Note: the PDK is modified. The flow below ran on ASAP7 with modified .lib files, in which the cells' delays, pin capacitances and power were randomly rescaled. The results are therefore not those of the original ASAP7. The other PDK files (.lef, .gds, wire RC) are unchanged.

**src/rtl/corr_scan_ctrl.sv**
```systemverilog
// corr_scan_ctrl: round-robin service scheduler for NCH correlator channels
// sharing one register bus. Pending channels are read out (Cnt/Low/High),
// their Status is cleared, and results are queued in a small FIFO. Host
// accesses are slotted in between service sequences.
module corr_scan_ctrl #(
    parameter int          NCH        = 4,
    parameter int          FIFO_DEPTH = 4,
    parameter logic [15:0] A_CNT      = 16'h0740,
    parameter logic [15:0] A_LOW      = 16'h0744,
    parameter logic [15:0] A_HIGH     = 16'h0748,
    parameter logic [15:0] A_STS      = 16'h074c,
    localparam int         CHW        = $clog2(NCH)
) (
    input  logic            clk,
    input  logic            rst,
    input  logic            scan_en,
    input  logic [NCH-1:0]  cseen,
    output logic [NCH-1:0]  ch_en,
    output logic [31:0]     bus_addr,
    output logic [31:0]     bus_wdata,
    output logic            bus_write,
    output logic            bus_read,
    input  logic [31:0]     bus_rdata,
    input  logic            host_req,
    input  logic [CHW-1:0]  host_ch,
    input  logic [31:0]     host_addr,
    input  logic [31:0]     host_wdata,
    input  logic            host_wr,
    output logic            host_gnt,
    output logic [31:0]     host_rdata,
    output logic            res_valid,
    input  logic            res_ready,
    output logic [CHW-1:0]  res_chan,
    output logic [31:0]     res_cnt,
    output logic [63:0]     res_corr,
    output logic            busy
);
    localparam int             AW    = $clog2(FIFO_DEPTH);
    localparam int             LASTI = NCH - 1;
    localparam logic [CHW-1:0] LAST  = LASTI[CHW-1:0];
    localparam logic [NCH-1:0] ONE   = {{(NCH-1){1'b0}}, 1'b1};

    localparam logic [2:0] S_IDLE = 3'd0;
    localparam logic [2:0] S_HOST = 3'd1;
    localparam logic [2:0] S_CNT  = 3'd2;
    localparam logic [2:0] S_LOW  = 3'd3;
    localparam logic [2:0] S_HIGH = 3'd4;
    localparam logic [2:0] S_CLR  = 3'd5;

    typedef struct packed {
        logic [CHW-1:0] chan;
        logic [31:0]    cnt;
        logic [63:0]    corr;
    } ent_t;

    logic [2:0]     state, state_nxt;
    logic [CHW-1:0] rr_ptr, chan, winner, idx;
    logic           win_vld;
    logic [CHW-1:0] hold_ch;
    logic [1:0]     hold_cnt;
    logic [NCH-1:0] holdoff, elig;
    logic [31:0]    cnt_r, low_r, high_r;
    logic [AW:0]    wr_ptr, rd_ptr;
    logic           fifo_full, push, pop;
    ent_t           fifo_mem [FIFO_DEPTH];

    // A just-serviced channel is masked briefly so its cseen can fall after the Status clear
    assign holdoff = (hold_cnt != 2'd0) ? (ONE << hold_ch) : '0;
    assign elig    = cseen & ~holdoff;
    assign busy    = (state != S_IDLE);

    // Round-robin pick: first eligible channel at or after rr_ptr, wrapping at NCH
    always_comb begin
        winner  = '0;
        win_vld = 1'b0;
        idx     = rr_ptr;
        for (int i = 0; i < NCH; i++) begin
            if (!win_vld && elig[idx]) begin
                winner  = idx;
                win_vld = 1'b1;
            end
            idx = (idx == LAST) ? '0 : idx + 1'b1;
        end
    end

    // Next state: host has priority in IDLE; a sequence only starts if its result has room
    always_comb begin
        state_nxt = S_IDLE;
        case (state)
            S_IDLE: begin
                if (host_req)                              state_nxt = S_HOST;
                else if (scan_en && win_vld && !fifo_full) state_nxt = S_CNT;
            end
            S_CNT:   state_nxt = S_LOW;
            S_LOW:   state_nxt = S_HIGH;
            S_HIGH:  state_nxt = S_CLR;
            default: state_nxt = S_IDLE;
        endcase
    end

    // Bus drive decoded from state; everything idles low outside an access
    always_comb begin
        ch_en     = '0;
        bus_addr  = '0;
        bus_wdata = '0;
        bus_write = 1'b0;
        bus_read  = 1'b0;
        host_gnt  = 1'b0;
        case (state)
            S_HOST: begin
                ch_en     = ONE << host_ch;
                bus_addr  = host_addr;
                bus_wdata = host_wr ? host_wdata : '0;
                bus_write = host_wr;
                bus_read  = ~host_wr;
                host_gnt  = 1'b1;
            end
            S_CNT:  begin ch_en = ONE << chan; bus_addr = {16'h0, A_CNT};  bus_read  = 1'b1; end
            S_LOW:  begin ch_en = ONE << chan; bus_addr = {16'h0, A_LOW};  bus_read  = 1'b1; end
            S_HIGH: begin ch_en = ONE << chan; bus_addr = {16'h0, A_HIGH}; bus_read  = 1'b1; end
            S_CLR:  begin ch_en = ONE << chan; bus_addr = {16'h0, A_STS};  bus_write = 1'b1; end
            default: ;
        endcase
    end

    // FSM, winner latch, result capture, rr advance and holdoff countdown
    always_ff @(posedge clk or posedge rst) begin
        if (rst) begin
            state      <= S_IDLE;
            chan       <= '0;
            rr_ptr     <= '0;
            hold_ch    <= '0;
            hold_cnt   <= 2'd0;
            cnt_r      <= '0;
            low_r      <= '0;
            high_r     <= '0;
            host_rdata <= '0;
        end else begin
            state <= state_nxt;
            if (state == S_IDLE && state_nxt == S_CNT) chan <= winner;
            if (state == S_CNT)  cnt_r  <= bus_rdata;
            if (state == S_LOW)  low_r  <= bus_rdata;
            if (state == S_HIGH) high_r <= bus_rdata;
            if (state == S_HOST && !host_wr) host_rdata <= bus_rdata;
            if (state == S_CLR) begin
                rr_ptr   <= (chan == LAST) ? '0 : chan + 1'b1;
                hold_ch  <= chan;
                hold_cnt <= 2'd2;
            end else if (hold_cnt != 2'd0) begin
                hold_cnt <= hold_cnt - 2'd1;
            end
        end
    end

    assign push      = (state == S_CLR);
    assign pop       = res_valid && res_ready;
    assign res_valid = (wr_ptr != rd_ptr);
    assign fifo_full = (wr_ptr[AW] != rd_ptr[AW]) && (wr_ptr[AW-1:0] == rd_ptr[AW-1:0]);
    assign res_chan  = fifo_mem[rd_ptr[AW-1:0]].chan;
    assign res_cnt   = fifo_mem[rd_ptr[AW-1:0]].cnt;
    assign res_corr  = fifo_mem[rd_ptr[AW-1:0]].corr;

    // Result FIFO; push lands at the end of the Status-clear cycle
    always_ff @(posedge clk or posedge rst) begin
        if (rst) begin
            wr_ptr <= '0;
            rd_ptr <= '0;
            for (int i = 0; i < FIFO_DEPTH; i++) fifo_mem[i] <= '0;
        end else begin
            if (push) begin
                fifo_mem[wr_ptr[AW-1:0]] <= '{chan: chan, cnt: cnt_r, corr: {high_r, low_r}};
                wr_ptr <= wr_ptr + 1'b1;
            end
            if (pop) rd_ptr <= rd_ptr + 1'b1;
        end
    end

endmodule

```
**config.mk**
```make
export PLATFORM = asap7
export DESIGN_NAME = corr_scan_ctrl
export DESIGN_NICKNAME = d
export VERILOG_FILES = /design/src/rtl/corr_scan_ctrl.sv
export SDC_FILE = /design/constraint.sdc
export NUM_CORES = 1
export LEC_CHECK = 0
export BC_NLDM_LIB_FILES = /design/modified/asap7sc7p5t_AO_RVT_FF_nldm_211120.lib /design/modified/asap7sc7p5t_INVBUF_RVT_FF_nldm_220122.lib /design/modified/asap7sc7p5t_OA_RVT_FF_nldm_211120.lib /design/modified/asap7sc7p5t_SIMPLE_RVT_FF_nldm_211120.lib /design/modified/asap7sc7p5t_SEQ_RVT_FF_nldm_220123.lib
export BUFFER_PORTS_ARGS = -buffer_cell BUFx4_ASAP7_75t_R
export CORE_ASPECT_RATIO = 0.75
export CORE_MARGIN = 1
export CORE_UTILIZATION = 37
export CORNER = BC
export DETAILED_ROUTE_END_ITERATION = 8
export GPL_TIMING_DRIVEN = 0
export REMOVE_ABC_BUFFERS = 1
export SLEW_MARGIN = 30
export SYNTH_ARGS = -nofsm -noshare
export SYNTH_HDL_FRONTEND = slang
export SYNTH_SLANG_ARGS = --single-unit
```
**constraint.sdc**
```tcl
# times in ps, capacitances in fF
create_clock -name clk -period 1250 [get_ports clk]
set_input_delay 250 -clock clk [delete_from_list [all_inputs] [get_ports clk]]
set_output_delay 250 -clock clk [all_outputs]
set_load 1 [all_outputs]
```
**asap7_excerpts/config.mk**
```make
# Some lines of asap7/config.mk
# The design's config.mk overrides what is set with ?=.
export DONT_USE_CELLS          = *x1p*_ASAP7* *xp*_ASAP7*
export DONT_USE_CELLS          += SDF* ICG*
export PLACE_DENSITY ?= 0.60
export MIN_ROUTING_LAYER       ?= M2
export MIN_CLK_ROUTING_LAYER   ?= M4
export MAX_ROUTING_LAYER       ?= M7
```
**asap7_excerpts/tech.lef**
```lef
# Some lines of asap7/lef/asap7_tech_1x_201209.lef
LAYER M2
  TYPE ROUTING ;
  DIRECTION HORIZONTAL ;
  WIDTH 0.018 ;
  PITCH 0.045 0.036 ;
END M2
LAYER M3
  TYPE ROUTING ;
  DIRECTION VERTICAL ;
  PITCH 0.036 ;
  WIDTH 0.018 ;
END M3
LAYER M4
  TYPE ROUTING ;
  DIRECTION HORIZONTAL ;
  PITCH 0.048 ;
  WIDTH 0.024 ;
END M4
LAYER M5
  TYPE ROUTING ;
  DIRECTION VERTICAL ;
  PITCH 0.048 ;
  WIDTH 0.024 ;
END M5
LAYER M6
  TYPE ROUTING ;
  DIRECTION HORIZONTAL ;
  PITCH 0.064 ;
  WIDTH 0.032 ;
END M6
LAYER M7
  TYPE ROUTING ;
  DIRECTION VERTICAL ;
  PITCH 0.064 ;
  WIDTH 0.032 ;
  TYPE ROUTING ;
  DIRECTION VERTICAL ;
END M7
# Some lines of asap7/lef/asap7sc7p5t_28_R_1x_220121a.lef
SITE asap7sc7p5t
  CLASS CORE ;
  SIZE 0.054 BY 0.270 ;
END asap7sc7p5t
```
**asap7_excerpts/setRC.tcl**
```tcl
# Some lines of asap7/setRC.tcl
# Resistance in kohm and capacitance in fF, per um of wire. Final timing uses extracted values instead.
set_layer_rc -layer M2 -resistance 4.62311E-02 -capacitance 1.84542E-01
set_layer_rc -layer M3 -resistance 3.63251E-02 -capacitance 1.53955E-01
set_layer_rc -layer M4 -resistance 2.03083E-02 -capacitance 1.89434E-01
set_layer_rc -layer M5 -resistance 1.93005E-02 -capacitance 1.71593E-01
set_layer_rc -layer M6 -resistance 1.18619E-02 -capacitance 1.76146E-01
set_layer_rc -layer M7 -resistance 1.25311E-02 -capacitance 1.47030E-01
set_wire_rc -signal -resistance 3.23151E-02 -capacitance 1.73323E-01
set_wire_rc -clock -resistance 5.13971E-02 -capacitance 1.44549E-01
```
**asap7_excerpts/modified/cells.lib**
```liberty
/* modified .lib (not the original values) */
/* Excerpt of the modified library that the flow read. It holds, for a selection of cell families,
   the type with the most instances after synthesis of run 1. Some cells of the worst setup path
   after synthesis of run 1 are included. Some of that path's arcs have their delay table, with only
   the index points near the path's slews and loads. Where several tables fit an arc's edges, the
   slowest sets its delay; tables that set no delay on this path are left out. Further tables are
   examples, with their first few index points only. Units and nominal conditions, the same in each
   file, are given once. Everything else is left out. */
/* /design/modified/asap7sc7p5t_AO_RVT_FF_nldm_211120.lib (modified) */
library (asap7sc7p5t_AO_RVT_FF_nldm_211120) {
  delay_model : table_lookup;
  capacitive_load_unit (1,ff);
  leakage_power_unit : "1pW";
  time_unit : "1ps";
  voltage_unit : "1V";
  input_threshold_pct_fall : 50;
  input_threshold_pct_rise : 50;
  nom_voltage : 0.77;
  output_threshold_pct_fall : 50;
  output_threshold_pct_rise : 50;
  slew_lower_threshold_pct_fall : 10;
  slew_lower_threshold_pct_rise : 10;
  slew_upper_threshold_pct_fall : 90;
  slew_upper_threshold_pct_rise : 90;
  lu_table_template (delay_template_7x7_x1) {
    variable_1 : input_net_transition;
    variable_2 : total_output_net_capacitance;
  }
  cell (AO21x1_ASAP7_75t_R) {
    area : 0.08748;
    leakage_power () {
      value : 106.62;
    }
    pin (Y) {
      direction : output;
      function : "(A1 * A2) + (B)";
      timing () {
        related_pin : "B";
        timing_sense : positive_unate;
        timing_type : combinational;
        when : "(!A1 * A2)";
        cell_rise (delay_template_7x7_x1) {
          index_1 ("5, 10, 20");
          index_2 ("0.72, 1.44");
          values ( \
            "5.79208, 6.98751", \
            "6.62581, 7.8055", \
            "7.81385, 9.01796" \
          );
        }
      }
    }
    pin (A1) {
      direction : input;
      capacitance : 0.582808;
    }
    pin (A2) {
      direction : input;
      capacitance : 0.596123;
    }
    pin (B) {
      direction : input;
      capacitance : 0.596395;
    }
  }
  cell (AOI21x1_ASAP7_75t_R) {
    area : 0.11664;
    pin (Y) {
      direction : output;
      function : "(!A1 * !B) + (!A2 * !B)";
      timing () {
        related_pin : "A2";
        timing_sense : negative_unate;
        timing_type : combinational;
        cell_rise (delay_template_7x7_x1) {
          index_1 ("5, 10, 20");
          index_2 ("0.36, 0.72");
          values ( \
            "3.70666, 4.24253", \
            "4.34871, 4.91426", \
            "5.26116, 5.92732" \
          );
        }
      }
    }
    pin (A1) {
      direction : input;
      capacitance : 1.1654;
    }
    pin (A2) {
      direction : input;
      capacitance : 1.02438;
    }
    pin (B) {
      direction : input;
      capacitance : 1.16712;
    }
  }
}
/* /design/modified/asap7sc7p5t_INVBUF_RVT_FF_nldm_220122.lib (modified) */
library (asap7sc7p5t_INVBUF_RVT_FF_nldm_211120) {
  lu_table_template (delay_template_7x7_x1) {
    variable_1 : input_net_transition;
    variable_2 : total_output_net_capacitance;
  }
  cell (BUFx2_ASAP7_75t_R) {
    area : 0.0729;
    leakage_power () {
      value : 173.087;
    }
    pin (Y) {
      direction : output;
      function : "A";
      timing () {
        related_pin : "A";
        timing_sense : positive_unate;
        timing_type : combinational;
        cell_rise (delay_template_7x7_x1) {
          index_1 ("5, 10");
          index_2 ("1.44, 2.88, 5.76");
          values ( \
            "7.05815, 8.33019, 10.5858", \
            "7.90625, 9.17505, 11.432" \
          );
        }
      }
    }
    pin (A) {
      direction : input;
      capacitance : 0.588583;
    }
  }
  cell (INVx1_ASAP7_75t_R) {
    area : 0.04374;
    leakage_power () {
      value : 41.0964;
    }
    pin (Y) {
      direction : output;
      function : "!A";
      timing () {
        related_pin : "A";
        timing_sense : negative_unate;
        timing_type : combinational;
        cell_rise (delay_template_7x7_x1) {
          index_1 ("5, 10, 20");
          index_2 ("0.72, 1.44");
          values ( \
            "3.86104, 5.32916", \
            "4.9598, 6.57931", \
            "6.51475, 8.66595" \
          );
        }
      }
    }
    pin (A) {
      direction : input;
      capacitance : 0.546973;
    }
  }
}
/* /design/modified/asap7sc7p5t_OA_RVT_FF_nldm_211120.lib (modified) */
library (asap7sc7p5t_OA_RVT_FF_nldm_211120) {
  lu_table_template (delay_template_7x7_x1) {
    variable_1 : input_net_transition;
    variable_2 : total_output_net_capacitance;
  }
  power_lut_template (power_template_7x7_x1) {
    variable_1 : input_transition_time;
    variable_2 : total_output_net_capacitance;
  }
  cell (OA21x2_ASAP7_75t_R) {
    area : 0.10206;
    leakage_power () {
      value : 216.659;
    }
    pin (Y) {
      direction : output;
      function : "(A1 * B) + (A2 * B)";
      timing () {
        related_pin : "A1";
        timing_sense : positive_unate;
        timing_type : combinational;
        cell_rise (delay_template_7x7_x1) {
          index_1 ("5, 10, 20");
          index_2 ("1.44, 2.88, 5.76");
          values ( \
            "8.83686, 10.2666, 12.7158", \
            "9.66258, 11.0927, 13.5399", \
            "11.2457, 12.6611, 15.1033" \
          );
        }
      }
      internal_power () {
        related_pin : "B";
        when : "(!A1 * A2)";
        rise_power (power_template_7x7_x1) {
          index_1 ("5, 10, 20");
          index_2 ("1.44, 2.88");
          values ( \
            "0.227733, 0.238272", \
            "0.221545, 0.231384", \
            "0.216556, 0.223598" \
          );
        }
      }
    }
    pin (A1) {
      direction : input;
      capacitance : 0.618357;
    }
    pin (A2) {
      direction : input;
      capacitance : 0.64849;
    }
    pin (B) {
      direction : input;
      capacitance : 0.636321;
    }
  }
}
/* /design/modified/asap7sc7p5t_SIMPLE_RVT_FF_nldm_211120.lib (modified) */
library (asap7sc7p5t_SIMPLE_RVT_FF_nldm_250407) {
  lu_table_template (delay_template_7x7) {
    variable_1 : input_net_transition;
    variable_2 : total_output_net_capacitance;
  }
  power_lut_template (power_template_7x7) {
    variable_1 : input_transition_time;
    variable_2 : total_output_net_capacitance;
  }
  cell (AND2x2_ASAP7_75t_R) {
    area : 0.08748;
    cell_leakage_power : 118.806;
    leakage_power () {
      value : 118.806;
    }
    pin (Y) {
      direction : output;
      function : "(A * B)";
      timing () {
        related_pin : "B";
        timing_sense : positive_unate;
        timing_type : combinational;
        cell_rise (delay_template_7x7) {
          index_1 ("5, 10");
          index_2 ("1.44, 2.88");
          values ( \
            "15.2802, 17.9172", \
            "16.8078, 19.4333" \
          );
        }
      }
    }
    pin (A) {
      direction : input;
      capacitance : 0.407179;
    }
    pin (B) {
      direction : input;
      capacitance : 0.415448;
    }
  }
  cell (NAND2x1_ASAP7_75t_R) {
    area : 0.08748;
    cell_leakage_power : 71.5623;
    leakage_power () {
      value : 71.5623;
    }
    pin (Y) {
      direction : output;
      function : "(!A) + (!B)";
      timing () {
        related_pin : "A";
        timing_sense : negative_unate;
        timing_type : combinational;
        cell_rise (delay_template_7x7) {
          index_1 ("5, 10, 20");
          index_2 ("0.72, 1.44");
          values ( \
            "7.44474, 9.36691", \
            "9.01822, 10.9519", \
            "11.8025, 14.1033" \
          );
        }
      }
      internal_power () {
        related_pin : "B";
        rise_power (power_template_7x7) {
          index_1 ("5, 10, 20");
          index_2 ("0.72, 1.44, 2.88");
          values ( \
            "0.290071, 0.317141, 0.34191", \
            "0.264562, 0.288048, 0.315366", \
            "0.255544, 0.269594, 0.288444" \
          );
        }
      }
    }
    pin (A) {
      direction : input;
      capacitance : 1.12214;
    }
    pin (B) {
      direction : input;
      capacitance : 1.12377;
    }
  }
  cell (NOR2x1_ASAP7_75t_R) {
    area : 0.08748;
    cell_leakage_power : 77.9839;
    leakage_power () {
      value : 77.9839;
    }
    pin (Y) {
      direction : output;
      function : "(!A * !B)";
      timing () {
        related_pin : "A";
        timing_sense : negative_unate;
        timing_type : combinational;
        cell_rise (delay_template_7x7) {
          index_1 ("5, 10, 20");
          index_2 ("0.72, 1.44, 2.88");
          values ( \
            "5.62883, 7.19599, 10.2612", \
            "6.63989, 8.25707, 11.3376", \
            "7.94246, 9.87059, 13.2935" \
          );
        }
      }
    }
    pin (A) {
      direction : input;
      capacitance : 0.773502;
    }
    pin (B) {
      direction : input;
      capacitance : 0.783975;
    }
  }
  cell (OR3x1_ASAP7_75t_R) {
    area : 0.08748;
    cell_leakage_power : 71.3506;
    leakage_power () {
      value : 71.3506;
    }
    pin (Y) {
      direction : output;
      function : "(A) + (B) + (C)";
      timing () {
        related_pin : "C";
        timing_sense : positive_unate;
        timing_type : combinational;
        cell_fall (delay_template_7x7) {
          index_1 ("5, 10");
          index_2 ("0.72, 1.44");
          values ( \
            "18.5632, 20.9763", \
            "19.3945, 21.8067" \
          );
        }
      }
    }
    pin (A) {
      direction : input;
      capacitance : 0.496808;
    }
    pin (B) {
      direction : input;
      capacitance : 0.466022;
    }
    pin (C) {
      direction : input;
      capacitance : 0.491164;
    }
  }
  cell (TIEHIx1_ASAP7_75t_R) {
    area : 0.04374;
    cell_leakage_power : 1.58267;
    leakage_power () {
      value : 1.58267;
    }
    pin (H) {
      direction : output;
      function : "1";
    }
  }
  cell (XNOR2x2_ASAP7_75t_R) {
    area : 0.16038;
    cell_leakage_power : 279.401;
    leakage_power () {
      value : 279.401;
    }
    pin (Y) {
      direction : output;
      function : "(A * B) + (!A * !B)";
      timing () {
        related_pin : "A";
        timing_sense : non_unate;
        timing_type : combinational;
        cell_rise (delay_template_7x7) {
          index_1 ("5, 10, 20");
          index_2 ("1.44, 2.88");
          values ( \
            "15.9662, 17.7121", \
            "16.8558, 18.6059", \
            "18.4129, 20.1608" \
          );
        }
      }
    }
    pin (A) {
      direction : input;
      capacitance : 1.12553;
    }
    pin (B) {
      direction : input;
      capacitance : 1.05491;
    }
  }
}
/* /design/modified/asap7sc7p5t_SEQ_RVT_FF_nldm_220123.lib (modified) */
library (asap7sc7p5t_SEQ_RVT_FF_nldm_220123) {
  lu_table_template (delay_template_7x7) {
    variable_1 : input_net_transition;
    variable_2 : total_output_net_capacitance;
  }
  power_lut_template (passive_power_template_7x1) {
    variable_1 : input_transition_time;
  }
  cell (DFFASRHQNx1_ASAP7_75t_R) {
    area : 0.37908;
    leakage_power () {
      value : 184.951;
    }
    pin (QN) {
      direction : output;
      function : "IQN";
      timing () {
        related_pin : "CLK";
        timing_sense : non_unate;
        timing_type : rising_edge;
        cell_rise (delay_template_7x7) {
          index_1 ("5, 10");
          index_2 ("0.72, 1.44, 2.88");
          values ( \
            "23.6441, 25.9045, 29.6355", \
            "24.6138, 26.8806, 30.6134" \
          );
        }
      }
    }
    pin (CLK) {
      direction : input;
      capacitance : 0.523278;
      internal_power () {
        when : "(!D * !RESETN * !SETN * !QN)";
        rise_power (passive_power_template_7x1) {
          index_1 ("5, 10, 20");
          values ( \
            "0.23415, 0.230762, 0.22748" \
          );
        }
      }
    }
    pin (D) {
      direction : input;
      capacitance : 0.648366;
    }
    pin (RESETN) {
      direction : input;
      capacitance : 0.835025;
    }
    pin (SETN) {
      direction : input;
      capacitance : 1.21104;
    }
    ff (IQN,IQNN) {
      clear : "!SETN";
      clocked_on : "CLK";
      next_state : "!D";
      preset : "!RESETN";
    }
  }
}
```
# results with the modified .lib
# Yosys cells after proc, flatten, opt, wreduce, memory -nomap -nowiden
# Cells that the tools add are included.
# classes
n_addsub	7
n_lt_le_gt_ge	7
eq_ne	13
shifts	3
mux	39
bitwise_logic	5
n_reduce_logical	21
# ops
operator	count
$bwmux 392	1
$mux 98	3
$bmux 98 s2	1
$demux 98 s2	1
$pmux 32 s5	1
$mux 32	2
$mux 2	12
$lt 2x3->1 const B	4
$pmux 3 s4	1
$shl 1x2->4 const A	3
$logic_and 1x1->1	10
$eq 3x2->1 const B	3
$mux 1	9
$add 2x1->2 const B	4
$bmux 1 s2	4
$eq 2x2->1 const B	4
$pmux 4 s2	1
$add 3x1->3 const B	2
$eq 3x3->1 const B	2
$ge 3x3->1 const B	2
$not 2->3	2
$logic_not 1->1	5
$and 4x4->4	1
$mux 4	1
14 further kinds	16
# word_totals
ff_bits	537
in_bits	108
output_inout_bits	203
word_cells	118

# Logic depth before layout (Yosys ltp)
# Gate-level depths: netlist of run 1.
# depth
depth_word	23
depth_mapped	10
ltp_nobuf	5

# Least setup slack after synthesis of run 1
# Ideal clock, no wire load.
# synth_path
path_type	in2out
start	input host_ch[0]
end	output ch_en[0]
arrival_time_ps	293.9
t_required_ps	1000.0
setup_slack_ps	706.1
cell_stages	4
path_buffers	0
path_cell_list	OR3x1 > AOI21x1 > AO21x1 > AND2x2
# synth_between
elab_chain_cells	2
# synth_rtl
element	line_no	rtl
start, declared	25	input logic [CHW-1:0] host_ch,
$shl 1x2->4	111	ch_en = ONE << host_ch;
$pmux 4 s2	109	case (state)
end, declared	18	output logic [NCH-1:0] ch_en,
# No other way between the ends.

# Worst setup path after layout of run 1
# Same ends and word-level chain as after synthesis.

# The excerpt's cells in the synthesized netlist of run 1
# synth_cell_usage
cell	count	area_um2
DFFASRHQNx1	537	203.566
NAND2x1	439	38.404
OA21x2	339	34.598
INVx1	242	10.585
AND2x2	232	20.295
AO21x1	207	18.108
AOI21x1	195	22.745
BUFx2	144	10.498
NOR2x1	101	8.835
OR3x1	11	0.962
XNOR2x2	6	0.962
TIEHIx1	1	0.044
types not in the excerpt (17)	212	24.232
all cells	2666	393.835

# Slew, load and delay along the worst setup path after synthesis of run 1
# Ideal clock, no wire load.
# synth_launch
path_type	in2out
port_arrival_ps	250.0
# synth_arcs
cell	arc	edge_in_out	input_transition_ps	fanout	load_cap_fF	arc_delay_ps
OR3x1	C->Y	fall->fall	0.0	1	1.02	18.8
AOI21x1	A2->Y	fall->rise	9.5	1	0.59	4.6
AO21x1	B->Y	rise->rise	6.0	2	0.83	6.1
AND2x2	B->Y	rise->rise	4.7	1	1.00	14.4
# synth_capture
arrival_time_ps	293.9
t_required_ps	1000.0
setup_slack_ps	706.1

# results with the modified .lib
==> results of run 1 <==
[flip-flops by register name (all words and copies together) (netlist names)]
| register | cells |
|---|---|
| chan | 2 |
| wr_ptr | 3 |
| low_r | 32 |
| hold_ch | 2 |
| hold_cnt | 2 |
| rr_ptr | 2 |
| fifo_mem | 392 |
| state | 3 |
| host_rdata | 32 |
| high_r | 32 |
| rd_ptr | 3 |
| cnt_r | 32 |
[metrics by stage]
step / utilization, % / setup TNS, ps / hold WS (ps) / area (um^2)
after floorplan: - / 0 / 22.8 / 400
after global placement: 41.6 / -39107 / 23.4 / 439
after detailed placement: 43.3 / 0 / 23.5 / 458
after CTS: 44.4 / 0 / 23.5 / 469
after global routing: 44.4 / 0 / 23.9 / 469
final: 44.4 / 0 / 23.4 / 469
[layout by cell type (no fill, tap or decap), types with 9 or more instances in the layout]
cell type / instances
AND2x2: 232
AND3x1: 36
AO21x1: 207
AOI21x1: 195
BUFx12f: 9
BUFx16f: 71
BUFx4: 310
DFFASRHQNx1: 537
INVx1: 244
NAND2x1: 439
NOR2x1: 101
OA211x2: 102
OA21x2: 339
TIEHIx1: 537
[routing by layer]
metal  wire length, um  GRT usage (%)
M2                3600           21.8
M3                4040           16.4
M4                 621           1.70
M5                 257           1.46
M6                   0              0
M7                   0              0
[worst max-delay path, delay by kind of cell]
kind	cells	cell delay [ps]
AOI/OAI and AO/OA	2	12
buffers and inverters	2	19
and+or+nand+nor	2	34
[kinds of logic after synthesis]
family / after synthesis / synth area share (%)
buffers and inverters: 441 / 7.06
DFF: 537 / 51.7
xor gates and xnor gates: 8 / 0.329
other: 1 / 0.0111
and+or+nand+nor: 826 / 18.4
AOI/OAI and AO/OA: 853 / 22.5
[layout make-up]
type                       instances  share of cell area (%)
sequential                       537                    43.4
multi-input combinational       1687                    34.7
timing repair buffer             371                    10.5
tie                              537                    5.00
inverter                         244                    2.30
clock buffer                      31                    2.03
tap                              261                    1.62
clock inverter                    20                   0.404
[power by group through the flow]
stage | logic (W) | registers, W | clock network, W
finish | 0.00161 | 0.00103 | 0.000491
floorplan | 0.00123 | 0.00111 | 0
global route | 0.00170 | 0.00106 | 0.000514
global placement | 0.00177 | 0.00117 | 0
detailed placement | 0.00163 | 0.00104 | 0
CTS | 0.00163 | 0.00104 | 0.000498
[worst max path at each step]
stage          startpoint                  endpoint  cells past startpoint
3_3_place_gp          rst  fifo_mem[17]$_DFFE_PP0P_                      2
4_1_cts        host_ch[0]                  ch_en[0]                      6
3_5_place_dp   host_ch[0]                  ch_en[0]                      6
2_1_floorplan         rst       chan[0]$_DFFE_PP0P_                      1
5_1_grt        host_ch[0]                  ch_en[0]                      6
6_report       host_ch[0]                  ch_en[0]                      6
==> metrics.yaml, run 1 <==
run_status:
  outcome: "complete, no violations"
critical_path:
  path_common_cell: "BUFx4"
  r2r_end: "fifo_mem[297]$_DFFE_PP0P_"
  critPathKind: "in -> out"
  worstSetupEndpointType: "output pin"
  critPathArrivalTime_ps: 316
  crit_path_start_kind: "primary input"
  worst_r2r_path_depth: 7
  crit_path_top_delay_cell: "OR3x1"
  worstPathRequired_ps: 1000
  crit_chain: "BUFx4 -> OR3x1 -> AOI21x1 -> AO21x1 -> AND2x2 -> BUFx4"
  ff2ff_setup_slack_ps: 955
  cp_max_fo: 2
  cp_slowest_stage_delay_ps: 20
  r2r_start: "state[0]$_DFF_PP0_"
power_and_ir_drop:
  total_power_w: 0.00314
  p_seq_share_pct: 33.0
  pwr-share-clk_pct: 15.6
  switching_share_pct: 36.6
  p_sw_w: 0.00115
  cellPowerDensity_nw_per_um2: 6680
  p_leak_nw: 340
  p_comb_share_pct: 51.4
  power.internal_w: 0.00199
  ir_worst_vdd_mv: 1.82
routing:
  firstDrtPassIters: 4
  antenna_left: 0
  drc_errors: 0
  viasPerCell: 7.07
  wire_per_inst_um: 2.31
  routed_wl_um: 8520
  drtIter0Drc: 626
  num_vias: 26100
timing:
  layout_setup_ws_ps: 684
  rsz0062_at_grt: "no"
  period_share_pct: 45.3
  clock_skew_ps: 11.1
  relSlewSlack_pct: 37.1
  max_freq_ghz: 1.77
  worst_pin_slew_ps: 201
  period_needed_ps: 566
  maxSlewViolCount: 0
  finalHoldViolCount: 0
  setup_viol: 0
synthesis:
  yosys.area.top_type: "DFFASRHQNx1"
  avgSynthCellArea_um2: 0.148
  yosys_warnings: 1
  syn_area_um2: 394
  synthTopCellsByArea: "DFFASRHQNx1 52%, NAND2x1 9.8%, OA21x2 8.8%, AOI21x1 5.8%, AND2x2 5.2%"
  syn_inst: 2666
  ys_async_sr_fraction_pct: 100
  synthFlopType: "DFFASRHQNx1"
  yosys.cell_types.count: 29
  synth_seq_cells: 537
  synth.top_cell.area_share_pct: 51.7
  synthTopCellsByCount: "537 x DFFASRHQNx1, 439 x NAND2x1, 339 x OA21x2"
  synth_most_common_cell: "DFFASRHQNx1"
  yosysSeqAreaShare_pct: 51.7
cts:
  cts_root_buffer: "BUFx8"
  cts_buffer_depth: 3
  clock-sinks: 537
  numCtsBuffers: 28
  tritoncts: "done"
  clkLatencyLatePin_ps: 49
  cts_setup_buffers: 0
  cts_hold_buf: 0
  ctsHtreeMaxLevel: 1
  cts-resized-gates: 0
  cts.clk_slew.worst_paths_ps: 12
place:
  place_congestion: 0.536
  dp_hpwl_um: 5600
  numPortBuffers: 310
  dp.cells: 3637
  place_ws_ps: 684
cells_and_area:
  area_growth_pct: 19.2
  drive_above_1_share_pct: 32.5
  layoutNonFillerInstCount: 3688
  diodes: 0
  multi_input_area_um2: 163
  final_net_count: 3514
  fill_cells: 5339
  seqCellArea_um2: 204
floorplanning:
  initial_utilization_pct: 37.3
  rows: 104
  die_w_um: 39.7
  num_io_pins: 311
  coreArea_um2: 1060
  die_h_um: 30.3
  die_area_um2: 1200
global_route:
  grt_pass1_wl_um: 13100
  grt-ovfl-total: 0
  grt_max_degree: 64
  grt_pass1_vias: 22900
  gr-usage-all-layers_pct: 8.42
worst_hold_path:
  hold_class: "reg -> reg"
  hold_depth: 1
  hold_start: "fifo_mem[143]$_DFFE_PP0P_"
  whs_endpoint: "fifo_mem[143]$_DFFE_PP0P_"
flow_run:
  cap_viol_max_count: 0
No activity file was read; power rests on OpenSTA's default activity.
==> run 2: changes to the inputs <==
--- a/config.mk
+++ b/config.mk
@@ -5,6 +5,7 @@
 export SDC_FILE = /design/constraint.sdc
 export NUM_CORES = 1
 export LEC_CHECK = 0
+export ABC_AREA = 1
 export BC_NLDM_LIB_FILES = /design/modified/asap7sc7p5t_AO_RVT_FF_nldm_211120.lib /design/modified/asap7sc7p5t_INVBUF_RVT_FF_nldm_220122.lib /design/modified/asap7sc7p5t_OA_RVT_FF_nldm_211120.lib /design/modified/asap7sc7p5t_SIMPLE_RVT_FF_nldm_211120.lib /design/modified/asap7sc7p5t_SEQ_RVT_FF_nldm_220123.lib
 export BUFFER_PORTS_ARGS = -buffer_cell BUFx4_ASAP7_75t_R
 export CORE_ASPECT_RATIO = 0.75
==> constraint.sdc (replaced) <==
# times in ps, capacitances in fF
create_clock -name clk -period 560 [get_ports clk]
set_input_delay 112 -clock clk [delete_from_list [all_inputs] [get_ports clk]]
set_output_delay 112 -clock clk [all_outputs]
set_load 1 [all_outputs]
# results with the modified .lib
==> metrics.yaml, run 2 <==
run_status:
  outcome: "complete, no violations"
critical_path:
  crit_path_top_delay_cell: "DFFASRHQNx1"
  cp_slowest_stage_delay_ps: 59  # +39 ps
  cp_max_fo: 45  # +43
  worstPathRequired_ps: 448  # -552 ps
  crit_path_start_kind: "flip-flop"
  critPathArrivalTime_ps: 269  # -47 ps
  ff2ff_setup_slack_ps: 290  # -665 ps
  crit_chain: "BUFx16f -> BUFx6f -> BUFx10 -> INVx3 -> BUFx16f -> AO21x1 -> AO21x1 -> NAND2x1 -> BUFx4"
  worst_r2r_path_depth: 7  # unchanged
  worstSetupEndpointType: "output pin"
  critPathKind: "reg -> out"
power_and_ir_drop:
  p_leak_nw: 340  # about the same
  total_power_w: 0.00699  # +120%
  ir_worst_vdd_mv: 5.45  # +200%
  cellPowerDensity_nw_per_um2: 15000  # +130%
timing:
  max_freq_ghz: 2.63
  period_needed_ps: 381
  worst_pin_slew_ps: 163  # -38.3 ps
  period_share_pct: 68.0
  relSlewSlack_pct: 49.1  # +12 points
  clock_skew_ps: 7.38  # -3.77 ps
  maxSlewViolCount: 0  # unchanged
  rsz0062_at_grt: "no"
  finalHoldViolCount: 0  # unchanged
  setup_viol: 0  # unchanged
floorplanning:
  initial_utilization_pct: 37.2  # -0.055 points
  coreArea_um2: 1030  # -2.2%
  die_w_um: 39.2  # -1.1%
  die_area_um2: 1170  # -2.2%
  rows: 103  # -0.96%
  num_io_pins: 311  # unchanged
  die_h_um: 29.9  # -1.1%
synthesis:
  yosys_warnings: 1  # unchanged
  synthFlopType: "DFFASRHQNx1"
  synth_seq_cells: 537  # unchanged
  yosys.cell_types.count: 31  # +6.9%
  yosysSeqAreaShare_pct: 53.0  # +1.3 points
  synthTopCellsByCount: "625 x AO21x1, 537 x DFFASRHQNx1, 398 x NAND2x1"
  syn_inst: 2614  # -2.0%
  synth_most_common_cell: "AO21x1"
  yosys.area.top_type: "DFFASRHQNx1"
  avgSynthCellArea_um2: 0.147  # -0.44%
  synthTopCellsByArea: "DFFASRHQNx1 53%, AO21x1 14%, NAND2x1 9.1%, OA21x2 7.9%, NOR2x1 5.1%"
  syn_area_um2: 384  # -2.4%
  ys_async_sr_fraction_pct: 100  # unchanged
  synth.top_cell.area_share_pct: 53.0  # +1.3 points
routing:
  wire_per_inst_um: 2.36  # +2.2%
  drtIter0Drc: 613  # -2.1%
  num_vias: 26100  # +0.21%
  antenna_left: 0  # unchanged
  firstDrtPassIters: 4  # unchanged
  drc_errors: 0  # unchanged
  viasPerCell: 7.17  # +1.4%
  routed_wl_um: 8600  # +0.94%
global_route:
  grt_pass1_wl_um: 13200  # +0.64%
  gr-usage-all-layers_pct: 8.64  # +0.22 points
  grt_max_degree: 65  # +1.6%
  grt-ovfl-total: 0  # unchanged
  grt_pass1_vias: 23200  # +1.5%
cells_and_area:
  final_area_um2: 465  # -1.0%
  largest_register_ffs: 392  # unchanged
  fill_cells: 5075  # -4.9%
  final_net_count: 3474  # -1.1%
  multi_input_area_um2: 158  # -3.3%
  drive_above_1_share_pct: 22.5  # -10 points
  layoutNonFillerInstCount: 3644  # -1.2%
  final_cell_mix: "625 x AO21x1, 537 x DFFASRHQNx1, 537 x TIEHIx1"
  area_growth_pct: 20.8
  top_register: "fifo_mem"
  seqCellArea_um2: 204  # unchanged
  fin_util_pct: 45.0  # +0.54 points
  layout_commonest_cell: "AO21x1"
  diodes: 0  # unchanged
worst_hold_path:
  hold_depth: 2  # +1
  hold_class: "reg -> reg"
flow_run:
  cap_viol_max_count: 0  # unchanged
cts:
  clock-sinks: 537  # unchanged
  numCtsBuffers: 28  # unchanged
  cts.clk_slew.worst_paths_ps: 23  # +11 ps
  cts_setup_buffers: 0  # unchanged
  cts-resized-gates: 0  # unchanged
  clkLatencyLatePin_ps: 48  # about the same
  cts_root_buffer: "BUFx8"
  cts_buffer_depth: 3  # unchanged
  tritoncts: "done"
  ctsHtreeMaxLevel: 1  # unchanged
  cts_hold_buf: 0  # unchanged
place:
  place_congestion: 0.569  # +6.1%
  dp.cells: 3590  # -1.3%
  numPortBuffers: 310  # unchanged
  placed_area_um2: 452  # -1.4%
  dp_hpwl_um: 5680  # +1.4%
## run 2: cell types whose count changed after synthesis, sizes merged, moves of 7 or more
| cell | previous run | this run |
|---|---|---|
| OA211 | 102 | 1 |
| NOR2 | 101 | 230 |
| OR3 | 11 | 0 |
| OAI21 | 6 | 21 |
| AOI211 | 0 | 7 |
| AND2 | 232 | 2 |
| INV | 244 | 165 |
| NAND2 | 439 | 399 |
| AO21 | 207 | 635 |
| AND3 | 40 | 92 |
| OA21 | 339 | 296 |
| AOI21 | 195 | 12 |
## run 2: final timing paths
check	start	to
min	high_r[30]$_DFFE_PP0P_	fifo_mem[62]$_DFFE_PP0P_
max in group asynchronous	rst	host_rdata[18]$_DFFE_PP0P_
max reg2reg	state[2]$_DFF_PP0_	host_rdata[31]$_DFFE_PP0P_
min in group asynchronous	rst	host_rdata[8]$_DFFE_PP0P_
max	rd_ptr[1]$_DFFE_PP0P_	res_cnt[19]
min reg2reg	high_r[30]$_DFFE_PP0P_	fifo_mem[62]$_DFFE_PP0P_
## run 2: cell families after synthesis
family,after synthesis,share of synthesized area [%]
buf+inv,361,6.05
compound gates,979,24.0
xor+xnor,9,0.379
other cells,1,0.0114
simple gates,727,16.6
flops,537,53.0
## run 2: final cells by class
class | instances | share of cell area, %
tie | 537 | 5.06
inverter | 165 | 1.59
multi-input combinational | 1715 | 34.0
timing repair buffer | 382 | 11.4
clock buffer | 33 | 2.18
clock inverter | 17 | 0.330
tap | 258 | 1.62
sequential | 537 | 43.8
## run 2: per-stage QoR
step	worst slack, ps	hold slack, ps	setup TNS (ps)
detailed placement	163	26.9	0
global placement	-676	26.5	-467116
finish	179	21.5	0
global route	163	25.6	0
floorplan	-383	25.8	-236098
CTS	118	27.0	0
## run 2: layer usage
metal	vias up	part of all wire [%]	GRT usage (%)	routed length, um
M7	-	0	0	0
M6	0	0	0	0
M5	0	2.0	0.957	168
M4	170	10	2.79	886
M3	1403	46	16.3	3920
M2	15000	42	22.6	3630
M1	9559	-	-	-
## run 2: worst max-delay path: cells and delay by family, from the launching register on
family	cells	cell delay (ps)
DFF	1	59
AOI/OAI and AO/OA	2	26
buffers and inverters	6	71
and+or+nand+nor	1	10
## run 2: power breakdown
group          switching (W)  internal [W]
Sequential          0.000427       0.00153
Combinational        0.00165       0.00226
Clock               0.000533      0.000577
